$ cat src/rtl/rv32i_pkg.sv
// Shared RV32I core definitions: default widths, reset PC, NOP encoding and
// the fetch-side enums.
package rv32i_pkg;

    localparam int          ADDRESS_WIDTH_DEF = 32;
    localparam int          DATA_WIDTH_DEF    = 32;
    localparam logic [31:0] RESET_PC_DEF      = 32'h0000_0000;
    localparam logic [31:0] NOP_INSTR         = 32'h0000_0013;  // addi x0, x0, 0

    typedef enum logic {
        FETCH_BOOT = 1'b0,
        FETCH_RUN  = 1'b1
    } fetch_state_e;

    typedef enum logic [1:0] {
        PC_SEL_HOLD     = 2'd0,
        PC_SEL_INC      = 2'd1,
        PC_SEL_REDIRECT = 2'd2,
        PC_SEL_RESET    = 2'd3
    } pc_sel_e;

endpackage

$ cat src/rtl/fetch_stage_pc_reg.sv
// Program counter register with its next-PC select
// (reset value / sequential +4 / redirect target / hold).
module pc_reg
    import rv32i_pkg::*;
#(
    parameter int                       ADDRESS_WIDTH = ADDRESS_WIDTH_DEF,
    parameter logic [ADDRESS_WIDTH-1:0] RESET_PC      = ADDRESS_WIDTH'(RESET_PC_DEF)
) (
    input  logic                     clk_i,
    input  logic                     rst_i,
    input  pc_sel_e                  pc_sel_i,
    input  logic [ADDRESS_WIDTH-1:0] redirect_target_i,
    output logic [ADDRESS_WIDTH-1:0] pc_o,
    output logic [ADDRESS_WIDTH-1:0] pc_plus4_o
);

    logic [ADDRESS_WIDTH-1:0] pc_q;
    logic [ADDRESS_WIDTH-1:0] pc_d;

    // Modulo-2^ADDRESS_WIDTH increment: the top word wraps to zero.
    assign pc_plus4_o = pc_q + ADDRESS_WIDTH'(4);
    assign pc_o       = pc_q;

    always_comb begin
        pc_d = pc_q;
        case (pc_sel_i)
            PC_SEL_INC:      pc_d = pc_plus4_o;
            PC_SEL_REDIRECT: pc_d = redirect_target_i;
            PC_SEL_RESET:    pc_d = RESET_PC;
            default:         pc_d = pc_q;
        endcase
    end

    always_ff @(posedge clk_i) begin
        if (rst_i) begin
            pc_q <= RESET_PC;
        end else begin
            pc_q <= pc_d;
        end
    end

endmodule

$ cat src/rtl/fetch_stage.sv
// RV32I instruction-fetch stage: PC, instruction-memory address and IF/ID register.
// Optional fetch-fault checking is enabled with `define FETCH_FAULT_CHECK_EN.
//
// state | meaning
// BOOT  | first cycle after reset: fetch at RESET_PC unconditionally
// RUN   | normal operation: redirect > stall > flush > sequential fetch
module fetch_stage
    import rv32i_pkg::*;
#(
    parameter int                       ADDRESS_WIDTH = ADDRESS_WIDTH_DEF,
    parameter int                       DATA_WIDTH    = DATA_WIDTH_DEF,
    parameter logic [ADDRESS_WIDTH-1:0] RESET_PC      = ADDRESS_WIDTH'(RESET_PC_DEF),
    parameter int                       IMEM_BYTES    = 4096
) (
    input  logic                     clk,
    input  logic                     rst,
    input  logic                     stall,
    input  logic                     flush,
    input  logic                     redirect_en,
    input  logic [ADDRESS_WIDTH-1:0] redirect_target,
    output logic [ADDRESS_WIDTH-1:0] imem_addr,
    input  logic [DATA_WIDTH-1:0]    imem_instr,
    output logic [DATA_WIDTH-1:0]    if_id_instr,
    output logic [ADDRESS_WIDTH-1:0] if_id_pc,
    output logic [ADDRESS_WIDTH-1:0] if_id_pc_plus4,
    output logic                     if_id_valid,
    output logic                     fetch_fault
);

    localparam logic [DATA_WIDTH-1:0] NOP = DATA_WIDTH'(NOP_INSTR);

    if (IMEM_BYTES < 4 || (IMEM_BYTES % 4) != 0) begin : g_bad_imem_bytes
        $error("fetch_stage: IMEM_BYTES must be a positive multiple of 4");
    end

    fetch_state_e             state_q;
    fetch_state_e             state_d;
    pc_sel_e                  pc_sel;
    logic [ADDRESS_WIDTH-1:0] pc;
    logic [ADDRESS_WIDTH-1:0] pc_plus4;
    logic                     fetch_req;
    logic                     fetch_bad;
    logic                     fault_hold;
    logic                     ifid_load;
    logic                     ifid_bubble;

    logic [DATA_WIDTH-1:0]    instr_q;
    logic [ADDRESS_WIDTH-1:0] ifid_pc_q;
    logic [ADDRESS_WIDTH-1:0] ifid_pc4_q;
    logic                     valid_q;

    pc_reg #(
        .ADDRESS_WIDTH (ADDRESS_WIDTH),
        .RESET_PC      (RESET_PC)
    ) u_pc_reg (
        .clk_i             (clk),
        .rst_i             (rst),
        .pc_sel_i          (pc_sel),
        .redirect_target_i (redirect_target),
        .pc_o              (pc),
        .pc_plus4_o        (pc_plus4)
    );

    assign imem_addr = pc;

`ifdef FETCH_FAULT_CHECK_EN
    localparam logic [ADDRESS_WIDTH-1:0] IMEM_LAST = ADDRESS_WIDTH'(IMEM_BYTES - 4);

    logic fault_q;

    assign fetch_bad  = (pc[1:0] != 2'b00) || (pc > IMEM_LAST);
    assign fault_hold = fault_q;
    assign fetch_fault = fault_q;

    // Sticky until a redirect moves the PC somewhere else.
    always_ff @(posedge clk) begin
        if (rst) begin
            fault_q <= 1'b0;
        end else if (pc_sel == PC_SEL_REDIRECT) begin
            fault_q <= 1'b0;
        end else if (fetch_req && fetch_bad) begin
            fault_q <= 1'b1;
        end
    end
`else
    assign fetch_bad   = 1'b0;
    assign fault_hold  = 1'b0;
    assign fetch_fault = 1'b0;
`endif

    always_ff @(posedge clk) begin
        if (rst) begin
            state_q <= FETCH_BOOT;
        end else begin
            state_q <= state_d;
        end
    end

    always_comb begin
        state_d     = state_q;
        pc_sel      = PC_SEL_HOLD;
        fetch_req   = 1'b0;
        ifid_load   = 1'b0;
        ifid_bubble = 1'b0;

        case (state_q)
            FETCH_BOOT: begin
                // Nothing downstream can legitimately stall or redirect yet.
                state_d   = FETCH_RUN;
                fetch_req = 1'b1;
            end
            default: begin
                if (redirect_en) begin
                    pc_sel      = PC_SEL_REDIRECT;
                    ifid_bubble = 1'b1;
                end else if (stall) begin
                    ifid_bubble = flush;
                end else if (fault_hold) begin
                    ifid_bubble = 1'b1;
                end else if (flush) begin
                    pc_sel      = PC_SEL_INC;
                    ifid_bubble = 1'b1;
                end else begin
                    fetch_req = 1'b1;
                end
            end
        endcase

        if (fetch_req) begin
            if (fetch_bad) begin
                ifid_bubble = 1'b1;
            end else begin
                pc_sel    = PC_SEL_INC;
                ifid_load = 1'b1;
            end
        end
    end

    // Bubbles only clear instr/valid; the PC fields keep their last value.
    always_ff @(posedge clk) begin
        if (rst) begin
            instr_q    <= NOP;
            ifid_pc_q  <= '0;
            ifid_pc4_q <= '0;
            valid_q    <= 1'b0;
        end else if (ifid_load) begin
            instr_q    <= imem_instr;
            ifid_pc_q  <= pc;
            ifid_pc4_q <= pc_plus4;
            valid_q    <= 1'b1;
        end else if (ifid_bubble) begin
            instr_q    <= NOP;
            valid_q    <= 1'b0;
        end
    end

    assign if_id_instr    = instr_q;
    assign if_id_pc       = ifid_pc_q;
    assign if_id_pc_plus4 = ifid_pc4_q;
    assign if_id_valid    = valid_q;

endmodule

$ cat config.mk
export PLATFORM = ihp-sg13g2
export DESIGN_NAME = fetch_stage
export DESIGN_NICKNAME = d
export VERILOG_FILES = /design/src/rtl/rv32i_pkg.sv /design/src/rtl/fetch_stage_pc_reg.sv /design/src/rtl/fetch_stage.sv
export SDC_FILE = /design/constraint.sdc
export NUM_CORES = 1
export LEC_CHECK = 0
export BUFFER_PORTS_ARGS = -buffer_cell sg13g2_buf_2
export CELL_PAD_IN_SITES_DETAIL_PLACEMENT = 0
export CELL_PAD_IN_SITES_GLOBAL_PLACEMENT = 1
export CORE_ASPECT_RATIO = 1.4
export CORE_UTILIZATION = 46
export CTS_CLUSTER_DIAMETER = 120
export DETAILED_ROUTE_END_ITERATION = 10
export GPL_TIMING_DRIVEN = 0
export PLACE_DENSITY = 0.85
export SETUP_SLACK_MARGIN = 0.02
export SLEW_MARGIN = 15
export SYNTH_ARGS = -nofsm -noshare
export SYNTH_HDL_FRONTEND = slang
export SYNTH_HIERARCHICAL = 1
export SYNTH_SLANG_ARGS = --single-unit
$ cat constraint.sdc
create_clock -name clk -period 4.1 [get_ports clk]
set_input_delay 0.615 -clock clk [delete_from_list [all_inputs] [get_ports clk]]
set_output_delay 0.615 -clock clk [all_outputs]
set_load 0.03 [all_outputs]
Word-level counts from Yosys, hierarchy flattened
Cells that the tools add are included.
{"block": "word_totals", "in_bits": 69, "regBits": 130}
{"block": "op_classes", "addsub": 1, "eq_ne": 3, "reduce_logical": 2, "muxes": 20}
{"op": "$pmux 32 s3", "n": 1}
{"op": "$mux 32", "n": 2}
{"op": "$add 32x3->32 const B", "n": 1}
{"op": "$mux 1", "n": 14}
{"op": "$mux 2", "n": 3}
{"op": "$eq 2x2->1 const B", "n": 2}
{"op": "$reduce_bool 3->1", "n": 1}
{"op": "$eq 2x1->1 const B", "n": 1}
{"op": "$reduce_bool 2->1", "n": 1}

Logic depth before layout (Yosys ltp)
Gate-level depths: netlist of run 1.
{"block": "depth", "ltp_word": 7, "depth_mapped": 10, "depth_no_buf": 6}

Modules after synthesis
The synthesis of run 1 kept the hierarchy.
{"mod": "fetch_stage", "instances": 1, "seq_area_each_um2": 4800.9, "area_each_um2": 7972.4, "cells_per_inst": 448}
{"mod": "pc_reg", "instances": 1, "seq_area_each_um2": 1567.6, "area_each_um2": 4707.9, "cells_per_inst": 335}

Worst setup path before layout of run 1
OpenSTA, ideal clock, no wires.
{"block": "synth_timing", "kind": "input -> register", "from": "input port redirect_en", "to": "register u_pc_reg.pc_q[30], in the netlist u_pc_reg/pc_o[30]", "slack_ns": 2.515, "arrival_time_ns": 1.463, "required_time_ns": 3.978, "cell_stages": 7, "cell_sequence": "and2_1 nor2b_1 and2_1 buf_1 buf_1 a21oi_1 nand3_1"}
{"block": "synth_via", "elab_chain_cells": 5, "word_cells_on_any_way": 10}
{"element": "start, declared", "line_no": "fetch_stage.sv:19", "rtl": "input logic redirect_en,"}
{"element": "$mux 2 or $mux 1 (tied branches)", "line_no": "fetch_stage.sv:113", "rtl": "if (redirect_en) begin"}
{"element": "$mux 2 or $mux 1 (tied branches)", "line_no": "fetch_stage.sv:106", "rtl": "case (state_q)"}
{"element": "$mux 2 *", "line_no": "fetch_stage.sv:129", "rtl": "if (fetch_req) begin"}
{"element": "$eq 2x2->1 or $eq 2x1->1 (tied branches)", "line_no": "fetch_stage_pc_reg.sv:26", "rtl": "case (pc_sel_i)"}
{"element": "$pmux 32 s3 or $reduce_bool 3->1 (tied branches)"}
{"element": "end signal, assigned", "line_no": "fetch_stage_pc_reg.sv:38", "rtl": "pc_q <= pc_d;"}
{"element": "end, declared", "line_no": "fetch_stage_pc_reg.sv:17", "rtl": "logic [ADDRESS_WIDTH-1:0] pc_q;"}
Mark *: on every way between the ends. The rest lies on a longest branch, timed or not.
A chain may end at the register's enable or synchronous reset.

Worst setup path after layout of run 1
{"block": "layout_timing", "from": "register state_q", "to": "register u_pc_reg.pc_q[17], in the netlist u_pc_reg/pc_o[17]"}
{"block": "layout_via", "elab_chain_cells": 4, "word_cells_on_any_way": 8}
{"element": "start, declared", "line_no": "fetch_stage.sv:36", "rtl": "fetch_state_e state_q;"}
{"element": "start signal, assigned", "line_no": "fetch_stage.sv:95", "rtl": "state_q <= state_d;"}
{"element": "$mux 2 or $mux 1 (tied branches)", "line_no": "fetch_stage.sv:106"}
{"element": "$mux 2 *", "line_no": "fetch_stage.sv:129"}
{"element": "via pc_sel[1]", "line_no": "fetch_stage.sv:38", "rtl": "pc_sel_e pc_sel;"}
{"element": "$eq 2x2->1 or $eq 2x1->1 (tied branches)", "line_no": "fetch_stage_pc_reg.sv:26"}
{"element": "$pmux 32 s3 or $reduce_bool 3->1 (tied branches)"}
The timed path passes the listed nets; every way through them passes the cells marked *.

==> results of run 1 <==
## area by class of cell
type	count	area, um^2	area share, %
multi-input cells	527	5270	30.1
repair buffers	274	2350	13.4
tie cells	131	951	5.44
plain buffers	78	777	4.44
inverters	45	247	1.41
flip-flops and latches	130	6370	36.5
clock inverters	2	10.9	0.0623
clock buffers	49	1500	8.61
## synthesized netlist by cell type
cell	n	area, um^2
nor4_1	11	120
a21o_1	34	432
xor2_1	15	218
and4_1	9	131
tiehi	2	14.5
nand2_1	29	210
nor4_2	3	65.3
and3_1	4	50.8
a21oi_1	77	699
buf_1	37	269
nor2b_1	8	72.6
or4_1	4	58.1
dfrbpq_1	130	6370
o21ai_1	85	771
buf_8	5	118
a22oi_1	15	163
buf_4	5	72.6
or2_2	1	10.9
nand2b_1	2	18.1
or2_1	6	54.4
or3_1	1	12.7
nand3_1	101	916
and2_1	12	109
nor3_1	45	408
xnor2_1	25	363
tielo	1	7.26
buf_16	1	45.4
inv_2	1	7.26
a21oi_2	1	14.5
inv_1	44	240
nand3b_1	2	25.4
buf_2	30	272
nor2_1	16	116
nand4_1	21	229
## power by group
| group | switching (mW) | internal (mW) |
|---|---|---|
| registers | 0.0250 | 1.78 |
| logic | 0.188 | 0.103 |
| clock network | 0.484 | 1.16 |
## per-stage QoR
| step | setup WS (ps) | util, % |
|---|---|---|
| 3_3_place_gp | 1970 | 57.2 |
| 4_1_cts | 1600 | 64.9 |
| 2_1_floorplan | 2520 | - |
| 3_5_place_dp | 1620 | 59.3 |
| 6_report | 1590 | 64.9 |
| 5_1_grt | 1400 | 64.9 |
## cell families (layout without fill, tap and decap cells)
| family | count (synthesis) | count (layout) | synth area share [%] |
|---|---|---|---|
| compound gates | 212 | 212 | 16.4 |
| flops | 130 | 130 | 50.2 |
| xor+xnor | 40 | 40 | 4.58 |
| other cells | 3 | 131 | 0.172 |
| buf+inv | 123 | 448 | 8.07 |
| simple gates | 275 | 275 | 20.6 |
## per-layer routing
| layer | global-route usage (%) | up-vias |
|---|---|---|
| Metal1 | - | 3649 |
| Metal2 | 30.2 | 3279 |
| Metal3 | 16.8 | 220 |
| Metal4 | 0.329 | 4 |
| Metal5 | 0 | - |
## registers in the layout (all words and copies together), names as in the netlist
name,count
if_id_instr,32
state_q,1
if_id_valid,1
if_id_pc,32
u_pc_reg/pc_o,32
if_id_pc_plus4,32
## how the worst max path moves through the flow
stage	startpoint	to	slack, ps	depth (start not counted)
after floorplan	redirect_en	u_pc_reg/pc_o[30]$_SDFFE_PP0P_	2520	7
after global routing	state_q$_DFF_P_	u_pc_reg/pc_o[10]$_SDFFE_PP0P_	1400	13
after detailed placement	state_q$_DFF_P_	u_pc_reg/pc_o[17]$_SDFFE_PP0P_	1620	13
final	state_q$_DFF_P_	u_pc_reg/pc_o[17]$_SDFFE_PP0P_	1590	13
after CTS	state_q$_DFF_P_	u_pc_reg/pc_o[17]$_SDFFE_PP0P_	1600	13
after global placement	redirect_en	u_pc_reg/pc_o[17]$_SDFFE_PP0P_	1970	8
## worst max-delay path: cells and delay by family (launching register included)
kind / cells / cell delay (ps)
flip-flops: 1 / 160
AND/OR/NAND/NOR: 5 / 910
buffers and inverters: 8 / 1310
==> summary.md, run 1 <==
| Metric | Value |
|---|---|
| Leftover overflow at the end of global routing | `0` |
| Share of the cycle needed by the critical path after routing | `61.1%` |
| Gate count after technology mapping | `783` |
| Die width | `175 um` |
| Fraction of final layout cells with drive strength greater than 1 | `23.7%` |
| Count of placed standard cells including taps | `1,185` |
| Setup total negative slack | `0 ps` |
| Metal2 wire length | `18,600 um` |
| Avg Vias per Cell | `5.79` |
| Initial core utilization | `47.1%` |
| Worst-case headroom to the max-slew limit | `85.0%` |
| Number of buffers added on ports | `197` |
| Total of fill cells in the finished design | `1,465` |
| Total number of vias | `7,152` |
| H-tree level count | `5` |
| CTS Buf Count | `49` |
| Root Buffer Master | `buf_8` |
| Total half-perimeter wirelength after legalization and detailed placement | `28,100 um` |
| Final antenna diode count | `0` |
| Final-report setup violation count | `0` |
| Library cell contributing the largest single delay on the critical path | `nor2b_1` |
| Setup repair after global routing missed its margin | `false` |
| VDD IR max | `3.52 mV` |
| Hold Path Origin | `if_id_instr[0]$_SDFFE_PP1P_` |
| Layout Nets | `1,305` |
| Reg2Reg Capture Point | `u_pc_reg/pc_o[17]$_SDFFE_PP0P_` |
| Failing checks | `fanout limit` |
| R2R depth | `13` |
| Register area share after synthesis | `50.2%` |
| Final non-filler cell area | `0.0175 mm^2` |
| Worst Setup End Kind | `flop` |
| Metal3 wire length | `14,700 um` |
| Worst Path Arrival | `2750 ps` |
| Post-CTS setup buffers | `0` |
| Power after layout | `3.73 mW` |
| Largest net degree at the start of global routing | `17` |
| Worst Hold End | `if_id_instr[0]$_SDFFE_PP1P_` |
| Distinct cell type count after synthesis | `34` |
| Worst path required time | `4340 ps` |
| Number of rows in the core area | `51` |
| Final instance count without filler cells | `1,236` |
| Cell-by-cell trace of the critical path | `buf_2 > buf_2 > buf_1 > buf_2 > buf_1 > and2_1 > nor2b_1 > and2_1 > buf_1 > buf_1 > buf_1 > nand2_1 > nand3_1` |
| Beginning of the worst register-to-register path | `state_q$_DFF_P_` |
| Floorplan core area | `0.0269 mm^2` |
| Top fanout value on the critical path | `8` |
| Max Transition Viols Final | `0` |
| Type of the worst setup path | `flop to flop` |
| Routability congestion estimate | `0.534` |
| Element type at the critical path start | `flop` |
| Static power due to leakage | `689 nW` |
| Boundary pin count | `199` |
| Post-CTS Resized | `0` |
| Routed Antenna Nets | `0` |
| CTS tree | `built` |
| Relative area change from synthesis to final layout | `37.8%` |
| Warnings from Yosys | `4` |
| Clock skew after layout | `9.79 ps` |
| Run status | `complete, but fails checks` |
| Initial DRC count | `455` |
| Total placed instance area | `0.0160 mm^2` |
| Antenna violations before repair | `0` |
| Most frequent cells in the layout | `buf_2, dfrbpq_1, tiehi` |
| Wire length of the first global-routing pass | `52,300 um` |
| Path type of the worst min-delay path | `flop to flop` |
| Clock sink count | `130` |
| Ratio of total power to cell area | `214 mW/mm^2` |
| Average wire per standard cell | `28.1 um` |
| Overall Global Routing Usage | `11.5%` |
| Flop and latch count out of synthesis | `130` |
| Hold-fix buffers at CTS | `0` |
| Max stage delay on crit path | `360 ps` |
| Final hold viol count | `0` |
| Pins over their fanout limit | `1` |
| Area of the die | `0.0406 mm^2` |
| Pre-antenna DRT Iters | `5` |
| Number of tap instances | `0` |
| Number of cells on the worst hold path | `2` |
| Top routing layer in use | `Metal5` |
| Most Frequent Cell on Critical Path | `buf_1` |
| Clock Latency Late Sink | `370 ps` |
| # Max-Cap Violations | `0` |
| Area of the mapped netlist | `0.0127 mm^2` |
| Commonest non-fill, non-tap cell in the layout | `buf_2` |
| Vertical die dimension | `231 um` |
| Metal4 Wirelength | `1490 um` |
| CTS clk-pin slew, worst paths | `30 ps` |
| Remaining DRCs | `0` |
| Avg Cell Area, Syn | `16.2 um^2` |
| Worst reg-to-reg setup slack | `1590 ps` |
| Vias in the first global route | `7,195` |
| Min Clock Period, post-route | `2510 ps` |
| Worst Hold Margin | `285 ps` |
| FMAX | `0.399 GHz` |
| CTS Buffer Depth | `3` |
| Worst-margin pin slew | `377 ps` |
| Wirelength, routed | `34,800 um` |
No activity file was read; power rests on OpenSTA's default activity.
==> inputs of run 2 (changes only) <==
- CORE_UTILIZATION: 46 -> 38
- PLACE_DENSITY: 0.85 -> 0.75
- clock period: 4.1 -> 2.02 ns (I/O delays scaled with it)
==> run 2 against run 1 <==
Against the previous run: the run still ends with fanout limit unresolved; clock-buffer cell count did not move; core utilization is 11 points lower; die area increased by 17%; final cell count is 0.32% higher; critical path depth increased by 1; via count is 0.31% lower; power up 100%; largest cell class unchanged.
==> summary.md, run 2 (synthesized netlist as in run 1, its figures left out) <==
| Metric | Value |
|---|---|
| Cell-by-cell trace of the critical path | `buf_2 > buf_2 > buf_2 > buf_2 > buf_2 > and2_1 > buf_1 > buf_4 > nor2_2 > buf_1 > buf_2 > and2_1 > a22oi_1 > nand3_1` |
| VDD IR max | `10.1 mV` |
| Die width | `189 um` |
| Floorplan core area | `0.0326 mm^2` |
| FMAX | `0.529 GHz` |
| Root Buffer Master | `buf_8` |
| Worst path required time | `2270 ps` |
| CTS Buffer Depth | `3` |
| Routability congestion estimate | `0.534` |
| Element type at the critical path start | `flop` |
| Reg2Reg Capture Point | `u_pc_reg/pc_o[22]$_SDFFE_PP0P_` |
| Relative area change from synthesis to final layout | `38.4%` |
| Worst Path Arrival | `2140 ps` |
| Leftover overflow at the end of global routing | `0` |
| CTS Buf Count | `49` |
| Type of the worst setup path | `flop to flop` |
| Worst Setup End Kind | `flop` |
| Clock Latency Late Sink | `370 ps` |
| Final hold viol count | `0` |
| Average wire per standard cell | `29.4 um` |
| Final-report setup violation count | `0` |
| Routed Antenna Nets | `0` |
| Avg Vias per Cell | `5.75` |
| Hold Path Origin | `redirect_target[10]` |
| Layout Nets | `1,309` |
| Worst path buffer plus inverter count | `9` |
| Beginning of the worst register-to-register path | `state_q$_DFF_P_` |
| Count of placed standard cells including taps | `1,185` |
| Vertical die dimension | `251 um` |
| Total of fill cells in the finished design | `1,916` |
| Max stage delay on crit path | `160 ps` |
| Hold-fix buffers at CTS | `0` |
| Run status | `complete, but fails checks` |
| Final non-filler cell area | `0.0176 mm^2` |
| Total half-perimeter wirelength after legalization and detailed placement | `29,600 um` |
| Wire length of the first global-routing pass | `53,500 um` |
| Clock sink count | `130` |
| Boundary pin count | `199` |
| Setup repair after global routing missed its margin | `false` |
| Total number of vias | `7,130` |
| Final instance count without filler cells | `1,240` |
| Wirelength, routed | `36,500 um` |
| Static power due to leakage | `1040 nW` |
| Pre-antenna DRT Iters | `5` |
| Overall Global Routing Usage | `10.2%` |
| Worst reg-to-reg setup slack | `130 ps` |
| Antenna violations before repair | `0` |
| CP startpoint | `state_q$_DFF_P_` |
| # Max-Cap Violations | `0` |
| Min setup slack post-route | `129 ps` |
| Power after layout | `7.56 mW` |
| Gate family responsible for the most delay along the worst path | `buffers and inverters` |
| Number of buffers added on ports | `197` |
| Remaining DRCs | `0` |
| Vias in the first global route | `7,213` |
| R2R depth | `14` |
| Number of cells on the worst hold path | `3` |
| Initial core utilization | `38.9%` |
| Ratio of total power to cell area | `431 mW/mm^2` |
| Area of the die | `0.0476 mm^2` |
| Worst Hold End | `u_pc_reg/pc_o[10]$_SDFFE_PP0P_` |
| Largest net degree at the start of global routing | `17` |
| Min Clock Period, post-route | `1890 ps` |
| Library cell contributing the largest single delay on the critical path | `dfrbpq_1` |
| Final antenna diode count | `0` |
| Top fanout value on the critical path | `8` |
| Most frequent cells in the layout | `buf_2, dfrbpq_1, tiehi` |
| CTS tree | `built` |
| Number of rows in the core area | `56` |
| Commonest non-fill, non-tap cell in the layout | `buf_2` |
| Share of the cycle needed by the critical path after routing | `93.6%` |
| Path type of the worst min-delay path | `input pin to flop` |
| Max Transition Viols Final | `0` |
| Pins over their fanout limit | `1` |
| Most Frequent Cell on Critical Path | `buf_2` |
| Failing checks | `fanout limit` |
| CTS clk-pin slew, worst paths | `30 ps` |
| Worst-margin pin slew | `321 ps` |
| Fraction of final layout cells with drive strength greater than 1 | `25.0%` |
| H-tree level count | `5` |
| Clock skew after layout | `17.2 ps` |
| Setup total negative slack | `0 ps` |
| Number of tap instances | `0` |
| Worst-case headroom to the max-slew limit | `87.2%` |
| Total placed instance area | `0.0160 mm^2` |
| Initial DRC count | `422` |
| Worst slack after detailed placement | `-457 ps` |
run 2: where the power goes:
part / internal [mW] / switching (mW) / total, mW
registers: 3.61 / 0.0543 / 3.66
clock network: 2.35 / 0.959 / 3.31
logic: 0.213 / 0.383 / 0.596
total: 6.17 / 1.40 / 7.56
run 2: area by class of cell:
class                           count  area (um^2)  area share [%]
Buffer                             77          771            4.39
Tie cell                          131          951            5.42
Inverter                           45          249            1.42
Sequential cell                   130         6370            36.3
Clock inverter                      2         10.9          0.0620
Multi-Input combinational cell    527         5290            30.1
Clock buffer                       49         1500            8.57
Timing Repair Buffer              279         2410            13.7
run 2: worst reg2reg max path: cells and delay by family, from the launching register on:
family | cells | stage delay [ps]
compound gates | 1 | 80
simple gates | 4 | 410
flops | 1 | 160
buf+inv | 9 | 1120
run 2: how the worst max path moves through the flow:
stage | to | slack (ps) | depth (start not counted)
2_1_floorplan | u_pc_reg/pc_o[30]$_SDFFE_PP0P_ | 530 | 10
3_3_place_gp | u_pc_reg/pc_o[17]$_SDFFE_PP0P_ | -110 | 10
3_5_place_dp | u_pc_reg/pc_o[17]$_SDFFE_PP0P_ | -460 | 13
4_1_cts | u_pc_reg/pc_o[22]$_SDFFE_PP0P_ | 20 | 14
5_1_grt | u_pc_reg/pc_o[30]$_SDFFE_PP0P_ | 6 | 10
6_report | u_pc_reg/pc_o[22]$_SDFFE_PP0P_ | 130 | 14
run 2: repair_timing:
action	4_1_cts	5_1_grt
resized for setup	6	12
setup buffers	1	4
endpoints found under the setup margin	29	28
pin swaps	0	2
hold endpoints to repair	0	0
run 2: routing by layer:
| layer | global-route usage (%) | wire length [um] | share of wire [%] |
|---|---|---|---|
| Metal4 | 0.379 | 1510 | 4.1 |
| Metal2 | 26.0 | 19100 | 52 |
| Metal5 | 0 | 0 | 0 |
| Metal3 | 15.6 | 15900 | 44 |
run 2: through the flow:
step                      hold slack [ps]  utilization [%]
after floorplan                       354                -
after global placement                276             47.2
after detailed placement              283             48.9
after CTS                            84.1             53.6
after global routing                 70.8             53.8
final                                 107             53.8
